==> config.mk <==
export PLATFORM = ihp-sg13g2
export DESIGN_NAME = uart_tx_pacer_fifo
export DESIGN_NICKNAME = d
export VERILOG_FILES = /design/src/rtl/uart_tx_pacer_fifo.sv
export SDC_FILE = /design/constraint.sdc
export NUM_CORES = 1
export LEC_CHECK = 0
export ABC_AREA = 1
export BUFFER_PORTS_ARGS = -buffer_cell sg13g2_buf_2
export CAP_MARGIN = 20
export CELL_PAD_IN_SITES_DETAIL_PLACEMENT = 1
export CELL_PAD_IN_SITES_GLOBAL_PLACEMENT = 1
export CORE_MARGIN = 24
export CORE_UTILIZATION = 45
export CTS_CLUSTER_DIAMETER = 100
export DETAILED_ROUTE_END_ITERATION = 16
export PLACE_DENSITY = 0.85
export SLEW_MARGIN = 5
export SYNTH_ARGS = -nofsm -noshare
export SYNTH_HDL_FRONTEND = slang
export SYNTH_SLANG_ARGS = --single-unit
==> constraint.sdc <==
create_clock -name clk_sys -period 1.35 [get_ports clk_sys]
set_input_delay 0.2025 -clock clk_sys [delete_from_list [all_inputs] [get_ports clk_sys]]
set_output_delay 0.2025 -clock clk_sys [all_outputs]
set_load 0.01 [all_outputs]
==> src/rtl/uart_tx_pacer_fifo.sv <==
// rtl/uart_tx_pacer_fifo.sv - RX-to-TX byte FIFO that paces tx_en pulses one UART frame apart
// Optional: define UART_FIFO_OVERWRITE_EN to overwrite the oldest entry on a write to a full FIFO.
module uart_tx_pacer_fifo #(
  parameter int Baud_Rate = 115200,
  parameter int Clk_Freq  = 50_000_000,
  parameter int DATA_LEN  = 8,
  parameter int DEPTH     = 16,
  parameter int GUARD_CYC = 16
) (
  input  logic                   clk_sys,
  input  logic                   rst,
  input  logic [DATA_LEN-1:0]    rx_dat,
  input  logic                   data_rdy,
  output logic [DATA_LEN-1:0]    tx_dat,
  output logic                   tx_en,
  output logic [$clog2(DEPTH):0] fifo_count,
  output logic                   empty,
  output logic                   full,
  output logic                   overflow
);
  localparam int AW  = $clog2(DEPTH);
  localparam int CW  = AW + 1;
  localparam int GAP = (Clk_Freq / Baud_Rate) * (DATA_LEN + 2) + GUARD_CYC;
  localparam int TW  = (GAP >= 3) ? $clog2(GAP) : 1;

  localparam logic [TW-1:0] WAIT_LOAD = TW'(GAP - 3);
  localparam logic [CW-1:0] FULL_CNT  = CW'(DEPTH);

  localparam logic [1:0] S_IDLE = 2'd0;
  localparam logic [1:0] S_SEND = 2'd1;
  localparam logic [1:0] S_WAIT = 2'd2;

  if (GAP < 3) begin : g_gap_too_small
    $error("uart_tx_pacer_fifo: frame gap %0d is below the minimum of 3 cycles", GAP);
  end
  if ((DEPTH < 2) || ((DEPTH & (DEPTH - 1)) != 0)) begin : g_bad_depth
    $error("uart_tx_pacer_fifo: DEPTH %0d must be a power of two and at least 2", DEPTH);
  end

  logic [DATA_LEN-1:0] mem [DEPTH];
  logic [AW-1:0]       wr_ptr;
  logic [AW-1:0]       rd_ptr;
  logic [1:0]          state;
  logic [TW-1:0]       wait_cnt;

  logic          pop;
  logic          wr_fit;
  logic          wr_ovf;
  logic          mem_we;
  logic          rd_adv;
  logic [CW-1:0] count_nxt;

  // A pop in the same cycle frees a slot, so a write to a full FIFO still fits.
  always_comb begin
    pop    = (state == S_IDLE) && !empty;
    wr_fit = data_rdy && (!full || pop);
    wr_ovf = data_rdy && full && !pop;
`ifdef UART_FIFO_OVERWRITE_EN
    mem_we = wr_fit || wr_ovf;
    rd_adv = pop || wr_ovf;
`else
    mem_we = wr_fit;
    rd_adv = pop;
`endif
    count_nxt = fifo_count + CW'(wr_fit) - CW'(pop);
  end

  always_ff @(posedge clk_sys or posedge rst) begin
    if (rst) begin
      wr_ptr     <= '0;
      rd_ptr     <= '0;
      fifo_count <= '0;
      empty      <= 1'b1;
      full       <= 1'b0;
      overflow   <= 1'b0;
    end else begin
      if (mem_we) wr_ptr <= wr_ptr + AW'(1);
      if (rd_adv) rd_ptr <= rd_ptr + AW'(1);
      fifo_count <= count_nxt;
      empty      <= (count_nxt == '0);
      full       <= (count_nxt == FULL_CNT);
      overflow   <= wr_ovf;
    end
  end

  always_ff @(posedge clk_sys) begin
    if (mem_we) mem[wr_ptr] <= rx_dat;
  end

  // SEND is the tx_en cycle; WAIT counts GAP-3 down to 0, giving GAP cycles pulse to pulse.
  always_ff @(posedge clk_sys or posedge rst) begin
    if (rst) begin
      state    <= S_IDLE;
      tx_en    <= 1'b0;
      tx_dat   <= '0;
      wait_cnt <= '0;
    end else begin
      tx_en <= 1'b0;
      case (state)
        S_IDLE: begin
          if (pop) begin
            tx_dat <= mem[rd_ptr];
            tx_en  <= 1'b1;
            state  <= S_SEND;
          end
        end
        S_SEND: begin
          wait_cnt <= WAIT_LOAD;
          state    <= S_WAIT;
        end
        S_WAIT: begin
          if (wait_cnt == '0) state <= S_IDLE;
          else                wait_cnt <= wait_cnt - TW'(1);
        end
        default: state <= S_IDLE;
      endcase
    end
  end

endmodule

### Word-level counts from Yosys, hierarchy flattened

Memories as Yosys holds them, arrays and structs flattened. A register that Yosys moved wholly into a read port is not among the register bits.
Index checks and enable logic that the tools add are counted.

* register bits: 32
* memory bits (writable): 128
* bits of input ports: 11
* output and inout bits: 17
* memories kept: 1

* add/subtract/negate cells: 5
* eq/ne operators: 6
* muxes and demuxes: 9
* reduce and logical (&&, ||, !) cells: 15

Memories
* mem: words 16, width 8, rd ports 1, clocked after memory_dff 1, wr ports 1, line 40 `logic [DATA_LEN-1:0] mem [DEPTH];`

Operator list (count)
* $pmux 13 s2: 1
* $logic_not 13->1: 1
* $mux 13: 1
* $sub 13x1->13 const B: 1
* $add 4x1->4 const B: 2
* $ne 2x2->1 const B: 3
* $pmux 2 s3: 1
* $reduce_and 2->1: 3
* $add 5x1->5: 1
* $eq 5x5->1 const B: 1
* $logic_not 5->1: 1
* $sub 5x1->5: 1
* $logic_and 1x1->1: 4
* $mux 1: 4
* $mux 2: 2
* $logic_not 1->1: 3
* $eq 2x1->1 const B: 1
* $eq 2x2->1 const B: 1
* $logic_not 2->1: 1
* $reduce_bool 2->1: 1
* $logic_or 1x1->1: 1

### Longest topological paths before layout

Gate-level depths: netlist of the first run.

* depth after elaboration: 7
* mapped depth: 12
* depth with buffers taken out: 11

### Worst setup path after synthesis of the first run

Ideal clock, no wire load.

* path kind: register to register
* from: reg wait_cnt[0]
* to: reg wait_cnt[5]
* library setup time: 117 ps
* arrival time: 1364 ps
* slack: -131 ps
* cell stages (with the launch flop): 11
* buffers on the path: 1
* cell sequence: dfrbpq_1 > nor2_2 > nand4_1 > nor3_2 > nand3_1 > nor3_2 > nand3_1 > nand2_2 > buf_8 > nand3_1 > nand2_1

* cells in the longest elaborated chain, start to end: 3
* elaborated cells between the ends (all ways): 6

RTL lines
* start, declared: line 44 `logic [TW-1:0] wait_cnt;`
* start signal, assigned: line 113 `else wait_cnt <= wait_cnt - TW'(1);`
* $sub 13x1->13 / $logic_not 13->1 (equally long branches): line 113, 112
* $mux 13 / $ne 2x2->1 (equally long branches)
* $pmux 13 s2 / $reduce_and 2->1 (equally long branches)

Parallel ways exist; a longest one is shown, timed or not. The select of a mux whose other input is x is not followed.
A chain may end at the register's enable or synchronous reset.

### Worst setup path in the final report of the first run

* from: reg state[1]
* to: mem mem[3][2]

* cells in the longest elaborated chain, start to end: 6

RTL lines
* start, declared: line 43 `logic [1:0] state;`
* start signal, assigned: line 93 `state <= S_IDLE;`
* start signal, assigned: line 104 `state <= S_SEND;`
* start signal, assigned: line 109 `state <= S_WAIT;`
* $logic_not 2->1: line 55 `pop = (state == S_IDLE) && !empty;`
* $logic_and 1x1->1: line 55
* $logic_or 1x1->1: line 56 `wr_fit = data_rdy && (!full || pop);`
* $logic_and 1x1->1: line 56
* $mux 1: line 87 `if (mem_we) mem[wr_ptr] <= rx_dat;`
* $mux 1 (implied by the code): line 87
* end, declared: line 40

Every way passes these cells.

==> impl_results.md, run 1 <==
* DRC violations left at 0
* CP Launch Type: flop
* Post-DP HPWL at 22.07 mm
* Layout area overhead at 33.48%
* YS warnings at 1
* R2R Setup Slk at -0.19 ns
* Antenna violations before repair at 0
* Failing checks: fanout limit, setup timing
* Worst path bufs/invs at 5
* Worst slew pin tran at 0.4086 ns
* Comb pwr share at 0.310
* Final setup viols at 146
* Hold Fails Final Rpt at 0
* TritonCTS clock tree: done
* Status: finished, violations left
* Die Ht at 224.7 um
* Sw Pwr at 7233 uW
* Routed WL at 40.85 mm
* Ports at 28
* Worst-case clock buffer depth at 3
* Initial Utilization at 0.4576
* Worst clock skew at 0.02727 ns
* Row cnt at 46
* Fin crit period at 1.539 ns
* #FFs+latches synth at 168
* CTS clk-pin slew, worst paths at 0.03 ns
* Internal at 16300 uW
* WS Path Type: flop to flop
* Peak supply drop at 24510 uV
* Max Fclk at 649.9 MHz
* 1st-pass router iterations at 4
* Die area at 50500 um^2
* Overall routing resource usage at 0.09065
* GPL Wtd Cong at 0.5001
* GR Overflow Total at 0
* Hold_ws at 0.03691 ns
* Tap cells at 0
* Root Buffer: buf_8
* Synth Instances at 844
* Core area at 30710 um^2
* CP top delay family: buffers and inverters
* Syn avg cell area at 16.65 um^2
* Final setup margin at -0.1886 ns
* Critical Path RT at 1.58 ns
* Final Core Density at 0.6108
* Number of max-cap violations at 0
* Clock power frac at 0.229
* R2R depth at 11
* Vias in the first global route at 7299
* Htree depth at 5
* LEAKAGE at 0.7557 uW
* Mapped Area at 14050 um^2
* Vias after detailed routing at 7797
* CTS Buf Count at 49
* Max-fanout violation count at 1
* Drt wl/cell at 34.65 um
* Worst Hold Class: input port to flop
* ANT nets after route at 0
* Diodes inserted at 0
* CP max FO at 5
* RSZ-0062 raised after global routing: true
* Critical Path, Cell by Cell: inv_2, nand3b_1, buf_2, a21oi_2, buf_8, buf_1, nand2_2, nor2_2, nand2_2, buf_8, o21ai_1
* Worst Setup End Kind: flop
* Critical path origin: state[1]$_DFFE_PP0P_
* Worst path arrival time at 1.77 ns
* CTS sink count at 168
* Largest net degree at the start of global routing at 17
* Yosys cell types at 29
* Vias per inst at 6.613
* Relative slew slack at 0.8370
* Layout cell share with drive strength beyond 1 at 0.2078
* Synth top area cells: dfrbpq_1, o21ai_1, nand2_1
* Critical path's largest stage delay at 0.18 ns
* Clock Latency Late Sink at 0.39 ns
* Worst setup path endpoint: mem[3][2]$_DFFE_PP_
* Reg2reg end: mem[3][2]$_DFFE_PP_
* Port-buffer cells at 27
* PnR Total Power at 23530 uW
* Slew Viols, Final at 0
* Chip width at 224.7 um
* Nets at 1184
* Initial drt markers at 539
* Area leader, netlist: dfrbpq_1
* Power Density at 1254 nW/um^2
* CP max stage cell: dfrbpq_2
* Sequential Power Share at 0.461
* First-pass GRT wire length at 53.05 mm
* Switching share of power at 0.3073
* FF-to-FF Start: state[1]$_DFFE_PP0P_
* Sequential share of the synthesized area at 0.5856
* Yosys top cell area share at 0.5856
* Tcrit/Tclk final at 1.140
* WP depth at 11
[worst min path at each step]
stage | to | slack (ns) | depth (start not counted) | start
after floorplan | mem[0][1]$_DFFE_PP_ | 0.27 | 2 | mem[0][1]$_DFFE_PP_
after global placement | mem[1][6]$_DFFE_PP_ | 0.27 | 2 | mem[1][6]$_DFFE_PP_
after detailed placement | mem[4][1]$_DFFE_PP_ | 0.28 | 2 | mem[4][1]$_DFFE_PP_
after CTS | overflow$_DFF_PP0_ | 0.007 | 2 | data_rdy
after global routing | mem[12][7]$_DFFE_PP_ | -0.02 | 3 | rx_dat[7]
final | mem[12][7]$_DFFE_PP_ | 0.04 | 3 | rx_dat[7]
[registers in the layout, summed over array words and instances (netlist names)]
name / flops
tx_en: 1
mem: 128
wait_cnt: 13
fifo_count: 5
state: 2
rd_ptr: 4
empty: 1
overflow: 1
wr_ptr: 4
full: 1
tx_dat: 8
[per-layer routing]
metal	wire length, um	share of wire	GRT usage
Metal5	75	0.0018	0
Metal4	3413	0.084	0.002069
Metal3	14890	0.36	0.1304
Metal2	22470	0.55	0.2428
[cell usage in the layout (no fill, tap or decap), drive strengths merged, types with 16 or more instances in the layout]
| cell type | instances |
|---|---|
| o21ai | 158 |
| buf | 248 |
| nor2 | 26 |
| nand3 | 57 |
| nand2 | 197 |
| dfrbpq | 168 |
| xnor2 | 16 |
| a221oi | 18 |
| tiehi | 128 |
| a21oi | 28 |
| inv | 55 |
| nand2b | 40 |
[final cells by class]
class / count / area (um^2)
Fill cell: 1957 / 11960
Inverter: 47 / 286.7
Sequential cell: 168 / 8237
Clock inverter: 8 / 43.55
Clock buffer: 49 / 1504
Tie cell: 128 / 929.0
Timing Repair Buffer: 200 / 2350
Multi-Input combinational cell: 579 / 5409
[cell usage after synthesis, drive strengths merged]
library cell  count
and2              3
nor3              9
xnor2            16
a21oi            28
nor2             26
nor4              1
dfrbpq          168
xor2              3
nand2           197
a21o              6
a22oi             8
nand3b            3
nand3            57
nand2b           40
and3              2
o21ai           158
buf              49
nor2b             2
a221oi           18
nand4             2
inv              47
tiehi             1
[per-stage QoR]
step / setup slack, ns / TNS, ns / cells / cell area (um^2)
finish: -0.1886 / -10.35 / 1179 / 18760
detailed placement: -0.1263 / -6.142 / 1067 / 15930
global route: -0.2861 / -19.87 / 1179 / 18760
floorplan: -0.1185 / -1.273 / 971 / 14980
global placement: -0.01549 / -0.05678 / 1067 / 15930
CTS: -0.05393 / -1.947 / 1151 / 17930
[power groups by stage]
stage	Combinational [uW]	Clock [uW]	Sequential, uW
3_5_place_dp	5550	0	10700
3_3_place_gp	5310	0	10600
5_1_grt	7860	5590	11000
6_report	7300	5380	10900
2_1_floorplan	3580	0	10400
4_1_cts	6090	5240	10700
[timing repair]
item | 4_1_cts | 5_1_grt
endpoints found under the setup margin | 143 | 156
endpoints found under the hold margin | 0 | 1
hold buffers | 0 | 1
pin swaps | 9 | 14
gates cloned | 0 | 0
gates resized for setup | 53 | 104
setup buffers | 27 | 28
[logic make-up after synthesis]
group,share of synthesized area
simple gates,0.1983
xor+xnor,0.01962
buf+inv,0.04570
compound gates,0.1503
flops,0.5856
other cells,0.0005164
[worst min-delay path, stage by stage]
cell,delay [ns]
buf_2,0.06
inv_1,0.05
o21ai_1,0.07
Power figures use the tool's default switching activity.
==> run 2, diff against run 1 <==
PLACE_DENSITY = default   (was 0.85)
PLACE_DENSITY_LB_ADDON = 0.1   (was default)
==> impl_results.md, run 2 (same netlist as run 1, synthesis figures left out) <==
* Internal at 16280 uW (-0.11%)
* Largest reg by FF count: mem
* CTS clk-pin slew, worst paths at 0.03 ns (about the same)
* Critical path's largest stage delay at 0.17 ns (about the same)
* GPL Wtd Cong at 0.4538 (-9.3%)
* Worst Setup End Kind: flop
* Top cell by count, worst path: buf_1
* Switching share of power at 0.2832 (-0.02411)
* Core area at 30710 um^2 (unchanged)
* Port-buffer cells at 27 (unchanged)
* Largest registers: mem x128, wait_cnt x13, tx_dat x8
* Routed WL at 33.87 mm (-17%)
* Initial drt markers at 290 (-46%)
* Vias in the first global route at 7266 (-0.45%)
* Layout area overhead at 33.01%
* R2R Setup Slk at -0.13 ns (+0.06 ns)
* CP max stage cell: dfrbpq_1
* Worst Hold Class: input port to flop
* Worst-case clock buffer depth at 3 (unchanged)
* CTS sink count at 168 (unchanged)
* Root Buffer: buf_8
* Clock Latency Late Sink at 0.37 ns (-0.02 ns)
* Vias after detailed routing at 6923 (-11%)
* Most frequent cells in the layout: nand2_1, dfrbpq_1, o21ai_1
* Ports at 28 (unchanged)
* Reg2reg end: mem[4][1]$_DFFE_PP_
* Htree depth at 5 (unchanged)
* Worst path arrival time at 1.72 ns (-0.05 ns)
* Fill count at 1989 (+1.6%)
* Failing checks: fanout limit, setup timing
* DRC violations left at 0 (unchanged)
* Die Ht at 224.7 um (unchanged)
* Tap cells at 0 (unchanged)
* Status: finished, violations left
* Hold Fails Final Rpt at 0 (unchanged)
* Tcrit/Tclk final at 1.097 (-0.04276)
* Final Core Density at 0.6086 (-0.002126)
* Final setup viols at 112 (-23%)
* Diodes inserted at 0 (unchanged)
* LEAKAGE at 0.7553 uW (about the same)
* Power Density at 1215 nW/um^2 (-3.1%)
* Slew Viols, Final at 0 (unchanged)
* Overall routing resource usage at 0.08705 (-0.003603)
* Sw Pwr at 6434 uW (-11%)
* Sequential Power Share at 0.474 (+0.013)
* Number of max-cap violations at 0 (unchanged)
* PnR Total Power at 22720 uW (-3.5%)
* Hold Path Depth at 3 (unchanged)
* Nets at 1202 (+1.5%)
* Fin crit period at 1.481 ns (-0.05772 ns)
* Drt wl/cell at 28.27 um (-18%)
* Critical Path, Cell by Cell: inv_2, nand3b_1, buf_1, a21oi_2, buf_2, buf_8, inv_8, nor3_2, buf_2, nand2_2, buf_1, buf_1, o21ai_1
* TritonCTS clock tree: done
* R2R depth at 13 (+2)
* Antenna violations before repair at 0 (unchanged)
* Max Fclk at 675.3 MHz (+3.9%)
* CP max FO at 4 (-1)
* CTS Buf Count at 49 (unchanged)
* Clock power frac at 0.229 (about the same)
* Worst slew pin tran at 0.3382 ns (-0.07044 ns)
* 1st-pass router iterations at 4 (unchanged)
* Comb pwr share at 0.297 (-0.013)
* CP Launch Type: flop
* Initial Utilization at 0.4576 (unchanged)
* Die area at 50500 um^2 (unchanged)
* Hold path start: rx_dat[6]
* Max-fanout violation count at 1 (unchanged)
* Final setup margin at -0.1309 ns (+0.05772 ns)
* First-pass GRT wire length at 50.70 mm (-4.4%)
* Relative slew slack at 0.8651 (+0.02809)
* Largest register FFs at 128 (unchanged)
* ANT nets after route at 0 (unchanged)
* Layout cell share with drive strength beyond 1 at 0.1945 (-0.01331)
* RSZ-0062 raised after global routing: true
* Critical Path RT at 1.59 ns (about the same)
* Post-DP HPWL at 24.55 mm (+11%)
* Peak supply drop at 11990 uV (-51%)
* Vias per inst at 5.779 (-13%)
* Chip width at 224.7 um (unchanged)
* Row cnt at 46 (unchanged)
* Worst clock skew at 0.007828 ns (-0.01945 ns)
* Largest net degree at the start of global routing at 17 (unchanged)
* WS Path Type: flop to flop
* GR Overflow Total at 0 (unchanged)
* FF-to-FF Start: state[1]$_DFFE_PP0P_
* Hold endpoint: mem[15][6]$_DFFE_PP_
## run 2: layout make-up
class / instances / area [um^2] / area share
repair buffers: 218 / 2355 / 0.1260
flip-flops and latches: 168 / 8237 / 0.4406
multi-input cells: 579 / 5329 / 0.2851
clock buffers: 50 / 1511 / 0.08085
clock inverters: 8 / 43.55 / 0.002329
inverters: 47 / 288.5 / 0.01543
tie cells: 128 / 929.0 / 0.04969
## run 2: power groups by stage
stage | sequential (uW) | combinational (uW) | clock, uW
floorplan | 10400 | 3580 | 0
global placement | 10700 | 5540 | 0
detailed placement | 10800 | 5810 | 0
CTS | 10700 | 6160 | 5260
global route | 10900 | 7430 | 5510
finish | 10800 | 6740 | 5210
## run 2: metal layers
layer / vias up / part of all wire / track usage / wire length [um]
Metal1: 3555 / - / - / -
Metal2: 3219 / 0.57 / 0.2283 / 19450
Metal3: 146 / 0.39 / 0.1271 / 13300
Metal4: 3 / 0.032 / 0.004397 / 1076
Metal5: - / 0.0012 / 0 / 41
## run 2: metrics by stage
stage          setup slack (ns)  std cells  area [um^2]  setup TNS (ns)  hold WS (ns)
2_1_floorplan           -0.1185        971        14980          -1.273        0.2657
3_5_place_dp            -0.1812       1097        16160          -9.579        0.2806
6_report                -0.1309       1198        18690          -4.978       0.04593
4_1_cts                -0.03941       1177        18030         -0.1471      0.005596
5_1_grt                 -0.2454       1198        18690          -20.52       0.04343
3_3_place_gp           -0.08612       1097        16160          -1.424        0.2767
## run 2: how the worst max path moves through the flow
stage	cells past startpoint	slack (ns)	start	end
2_1_floorplan	10	-0.12	wait_cnt[0]$_DFFE_PP0P_	wait_cnt[5]$_DFFE_PP0P_
3_3_place_gp	9	-0.09	state[1]$_DFFE_PP0P_	mem[6][0]$_DFFE_PP_
3_5_place_dp	9	-0.18	state[1]$_DFFE_PP0P_	mem[6][2]$_DFFE_PP_
4_1_cts	11	-0.04	state[1]$_DFFE_PP0P_	full$_DFF_PP0_
5_1_grt	13	-0.25	state[1]$_DFFE_PP0P_	mem[6][7]$_DFFE_PP_
6_report	13	-0.13	state[1]$_DFFE_PP0P_	mem[4][1]$_DFFE_PP_
## run 2: critical path: cells and delay by family, from the launching register on
| family | cells | cell delay, ns |
|---|---|---|
| compound gates | 2 | 0.16 |
| buf+inv | 8 | 0.67 |
| flops | 1 | 0.17 |
| simple gates | 3 | 0.34 |
## run 2: repair_timing
item | in CTS | in global routing
endpoints found under the setup margin | 143 | 158
pin swaps | 9 | 23
gates resized for setup | 33 | 95
hold buffers | 0 | 1
endpoints found under the hold margin | 0 | 1
setup buffers | 22 | 21
==> run 3, diff against run 2 <==
SKIP_LAST_GASP = 1   (was default)
==> impl_results.md, run 3 (same netlist as run 1, synthesis figures left out) <==
* Status: finished, violations left
* Failing checks: fanout limit, setup timing
* Final setup margin at -0.1503 ns (-0.01935 ns)
* Port-buffer cells at 27 (unchanged)
* Final cell count without fillers at 1201 (+0.25%)
* Worst Setup End Kind: flop
* 1st-pass router iterations at 4 (unchanged)
* Die area at 50500 um^2 (unchanged)
* Vias after detailed routing at 6953 (+0.43%)
* Worst path bufs/invs at 8 (unchanged)
* Critical path origin: state[1]$_DFFE_PP0P_
* Worst path arrival time at 1.74 ns (+0.02 ns)
* Diodes inserted at 0 (unchanged)
* Clock Latency Late Sink at 0.38 ns (about the same)
* Chip width at 224.7 um (unchanged)
* Slew Viols, Final at 0 (unchanged)
* Drt wl/cell at 28.59 um (+1.1%)
* Layout cell share with drive strength beyond 1 at 0.2107 (+0.01617)
* CP Launch Type: flop
* CP max stage cell: dfrbpq_1
* Number of max-cap violations at 0 (unchanged)
* LEAKAGE at 0.7421 uW (-1.7%)
* Worst-case clock buffer depth at 3 (unchanged)
* Final setup viols at 135 (+21%)
* Max-fanout violation count at 1 (unchanged)
* Row cnt at 46 (unchanged)
* FF-to-FF Start: state[1]$_DFFE_PP0P_
* DRC violations left at 0 (unchanged)
* Most frequent cells in the layout: dfrbpq_1, o21ai_1, nand2_1
* Worst Hold Class: input port to flop
* Initial Utilization at 0.4576 (unchanged)
* Top cell by count, worst path: buf_1
* WS Path Type: flop to flop
* Power Density at 1206 nW/um^2 (-0.74%)
* Die Ht at 224.7 um (unchanged)
* Hold_ws at 0.04355 ns (-0.002378 ns)
* CTS Buf Count at 49 (unchanged)
* Peak supply drop at 15440 uV (+29%)
* Hold Fails Final Rpt at 0 (unchanged)
* Vias in the first global route at 7243 (-0.32%)
* Core area at 30710 um^2 (unchanged)
* Relative slew slack at 0.8683 (+0.003118)
* R2R depth at 13 (unchanged)
* WP depth at 13 (unchanged)
* Critical Path RT at 1.59 ns (about the same)
* Placed insts at 1097 (unchanged)
* CTS sink count at 168 (unchanged)
* Critical path's largest stage delay at 0.17 ns (about the same)
* CP top delay family: buffers and inverters
* Worst slew pin tran at 0.3303 ns (-0.007817 ns)
* PnR Total Power at 22940 uW (+0.98%)
* Largest registers: mem x128, wait_cnt x13, tx_dat x8
* Nets at 1205 (+0.25%)
* Routed WL at 34.34 mm (+1.4%)
* R2R Setup Slk at -0.15 ns (-0.02 ns)
* RSZ-0062 raised after global routing: true
* Antenna violations before repair at 0 (unchanged)
* Ports at 28 (unchanged)
* Worst setup path endpoint: mem[4][1]$_DFFE_PP_
* Initial drt markers at 297 (+2.4%)
* CP max FO at 4 (unchanged)
* Root Buffer: buf_8
* GPL Wtd Cong at 0.4538 (unchanged)
* GR Overflow Total at 0 (unchanged)
* Max Fclk at 666.6 MHz (-1.3%)
* Reg2reg end: mem[4][1]$_DFFE_PP_
* Htree depth at 5 (unchanged)
* Tap cells at 0 (unchanged)
* Largest reg by FF count: mem
* Post-DP HPWL at 24.55 mm (unchanged)
* ANT nets after route at 0 (unchanged)
* Commonest non-fill, non-tap cell in the layout: dfrbpq_1
* Dpl ws at -0.1812 ns (unchanged)
* Overall routing resource usage at 0.08678 (-0.0002655)
* Vias per inst at 5.789 (+0.18%)
* Fin crit period at 1.500 ns (+0.01935 ns)
* Layout area overhead at 35.32%
* Largest register FFs at 128 (unchanged)
* TritonCTS clock tree: done
* Tcrit/Tclk final at 1.111 (+0.01433)
* Largest net degree at the start of global routing at 17 (unchanged)
* First-pass GRT wire length at 50.53 mm (-0.33%)
* Worst clock skew at 0.009735 ns (+0.001907 ns)
* CTS clk-pin slew, worst paths at 0.03 ns (about the same)
* Critical Path, Cell by Cell: inv_2, nand3b_1, buf_1, a21oi_2, buf_2, buf_8, inv_8, nor3_2, buf_2, nand2_2, buf_1, buf_1, o21ai_1
run 3: metrics by stage:
step	TNS, ns	area (um^2)	utilization
2_1_floorplan	-1.273	14980	-
3_3_place_gp	-1.424	16160	0.5262
3_5_place_dp	-9.579	16160	0.5262
4_1_cts	-0.2021	18030	0.5869
5_1_grt	-21.51	19020	0.6192
6_report	-6.354	19020	0.6192
run 3: routing by layer:
metal   track usage  part of all wire  wire length (um)  vias up
Metal1            -                 -                 -     3562
Metal2       0.2281              0.58             19790     3242
Metal3       0.1263              0.39             13340      146
Metal4     0.004397             0.035              1188        3
Metal5            0           0.00041                14        -
run 3: layout make-up:
cell class,instances,area [um^2]
Tie cell,128,929.0
Inverter,47,288.5
Timing Repair Buffer,221,2611
Sequential cell,168,8239
Fill cell,1971,11700
Multi-Input combinational cell,579,5396
Clock buffer,50,1511
Clock inverter,8,43.55
run 3: power breakdown:
part | switching (uW) | internal [uW]
Combinational | 3890 | 3040
Sequential | 964 | 9840
Clock | 1660 | 3540
Total | 6520 | 16400
run 3: worst min-delay path, delay by kind of cell:
kind                   cells  cell delay [ns]
buffers and inverters      2             0.11
AOI/OAI and AO/OA          1             0.07
run 3: worst min path at each step:
stage | startpoint | endpoint | depth (start not counted)
floorplan | mem[0][1]$_DFFE_PP_ | mem[0][1]$_DFFE_PP_ | 2
global placement | mem[6][1]$_DFFE_PP_ | mem[6][1]$_DFFE_PP_ | 2
detailed placement | mem[3][2]$_DFFE_PP_ | mem[3][2]$_DFFE_PP_ | 2
CTS | data_rdy | overflow$_DFF_PP0_ | 2
global route | rx_dat[6] | mem[15][6]$_DFFE_PP_ | 3
finish | rx_dat[6] | mem[15][6]$_DFFE_PP_ | 3
run 3: timing repair:
item,in CTS,in global routing
endpoints found under the hold margin,0,1
hold buffers,0,1
setup endpoints to repair,143,157
pin swaps,7,22
resized for setup,30,137
setup buffers,22,24
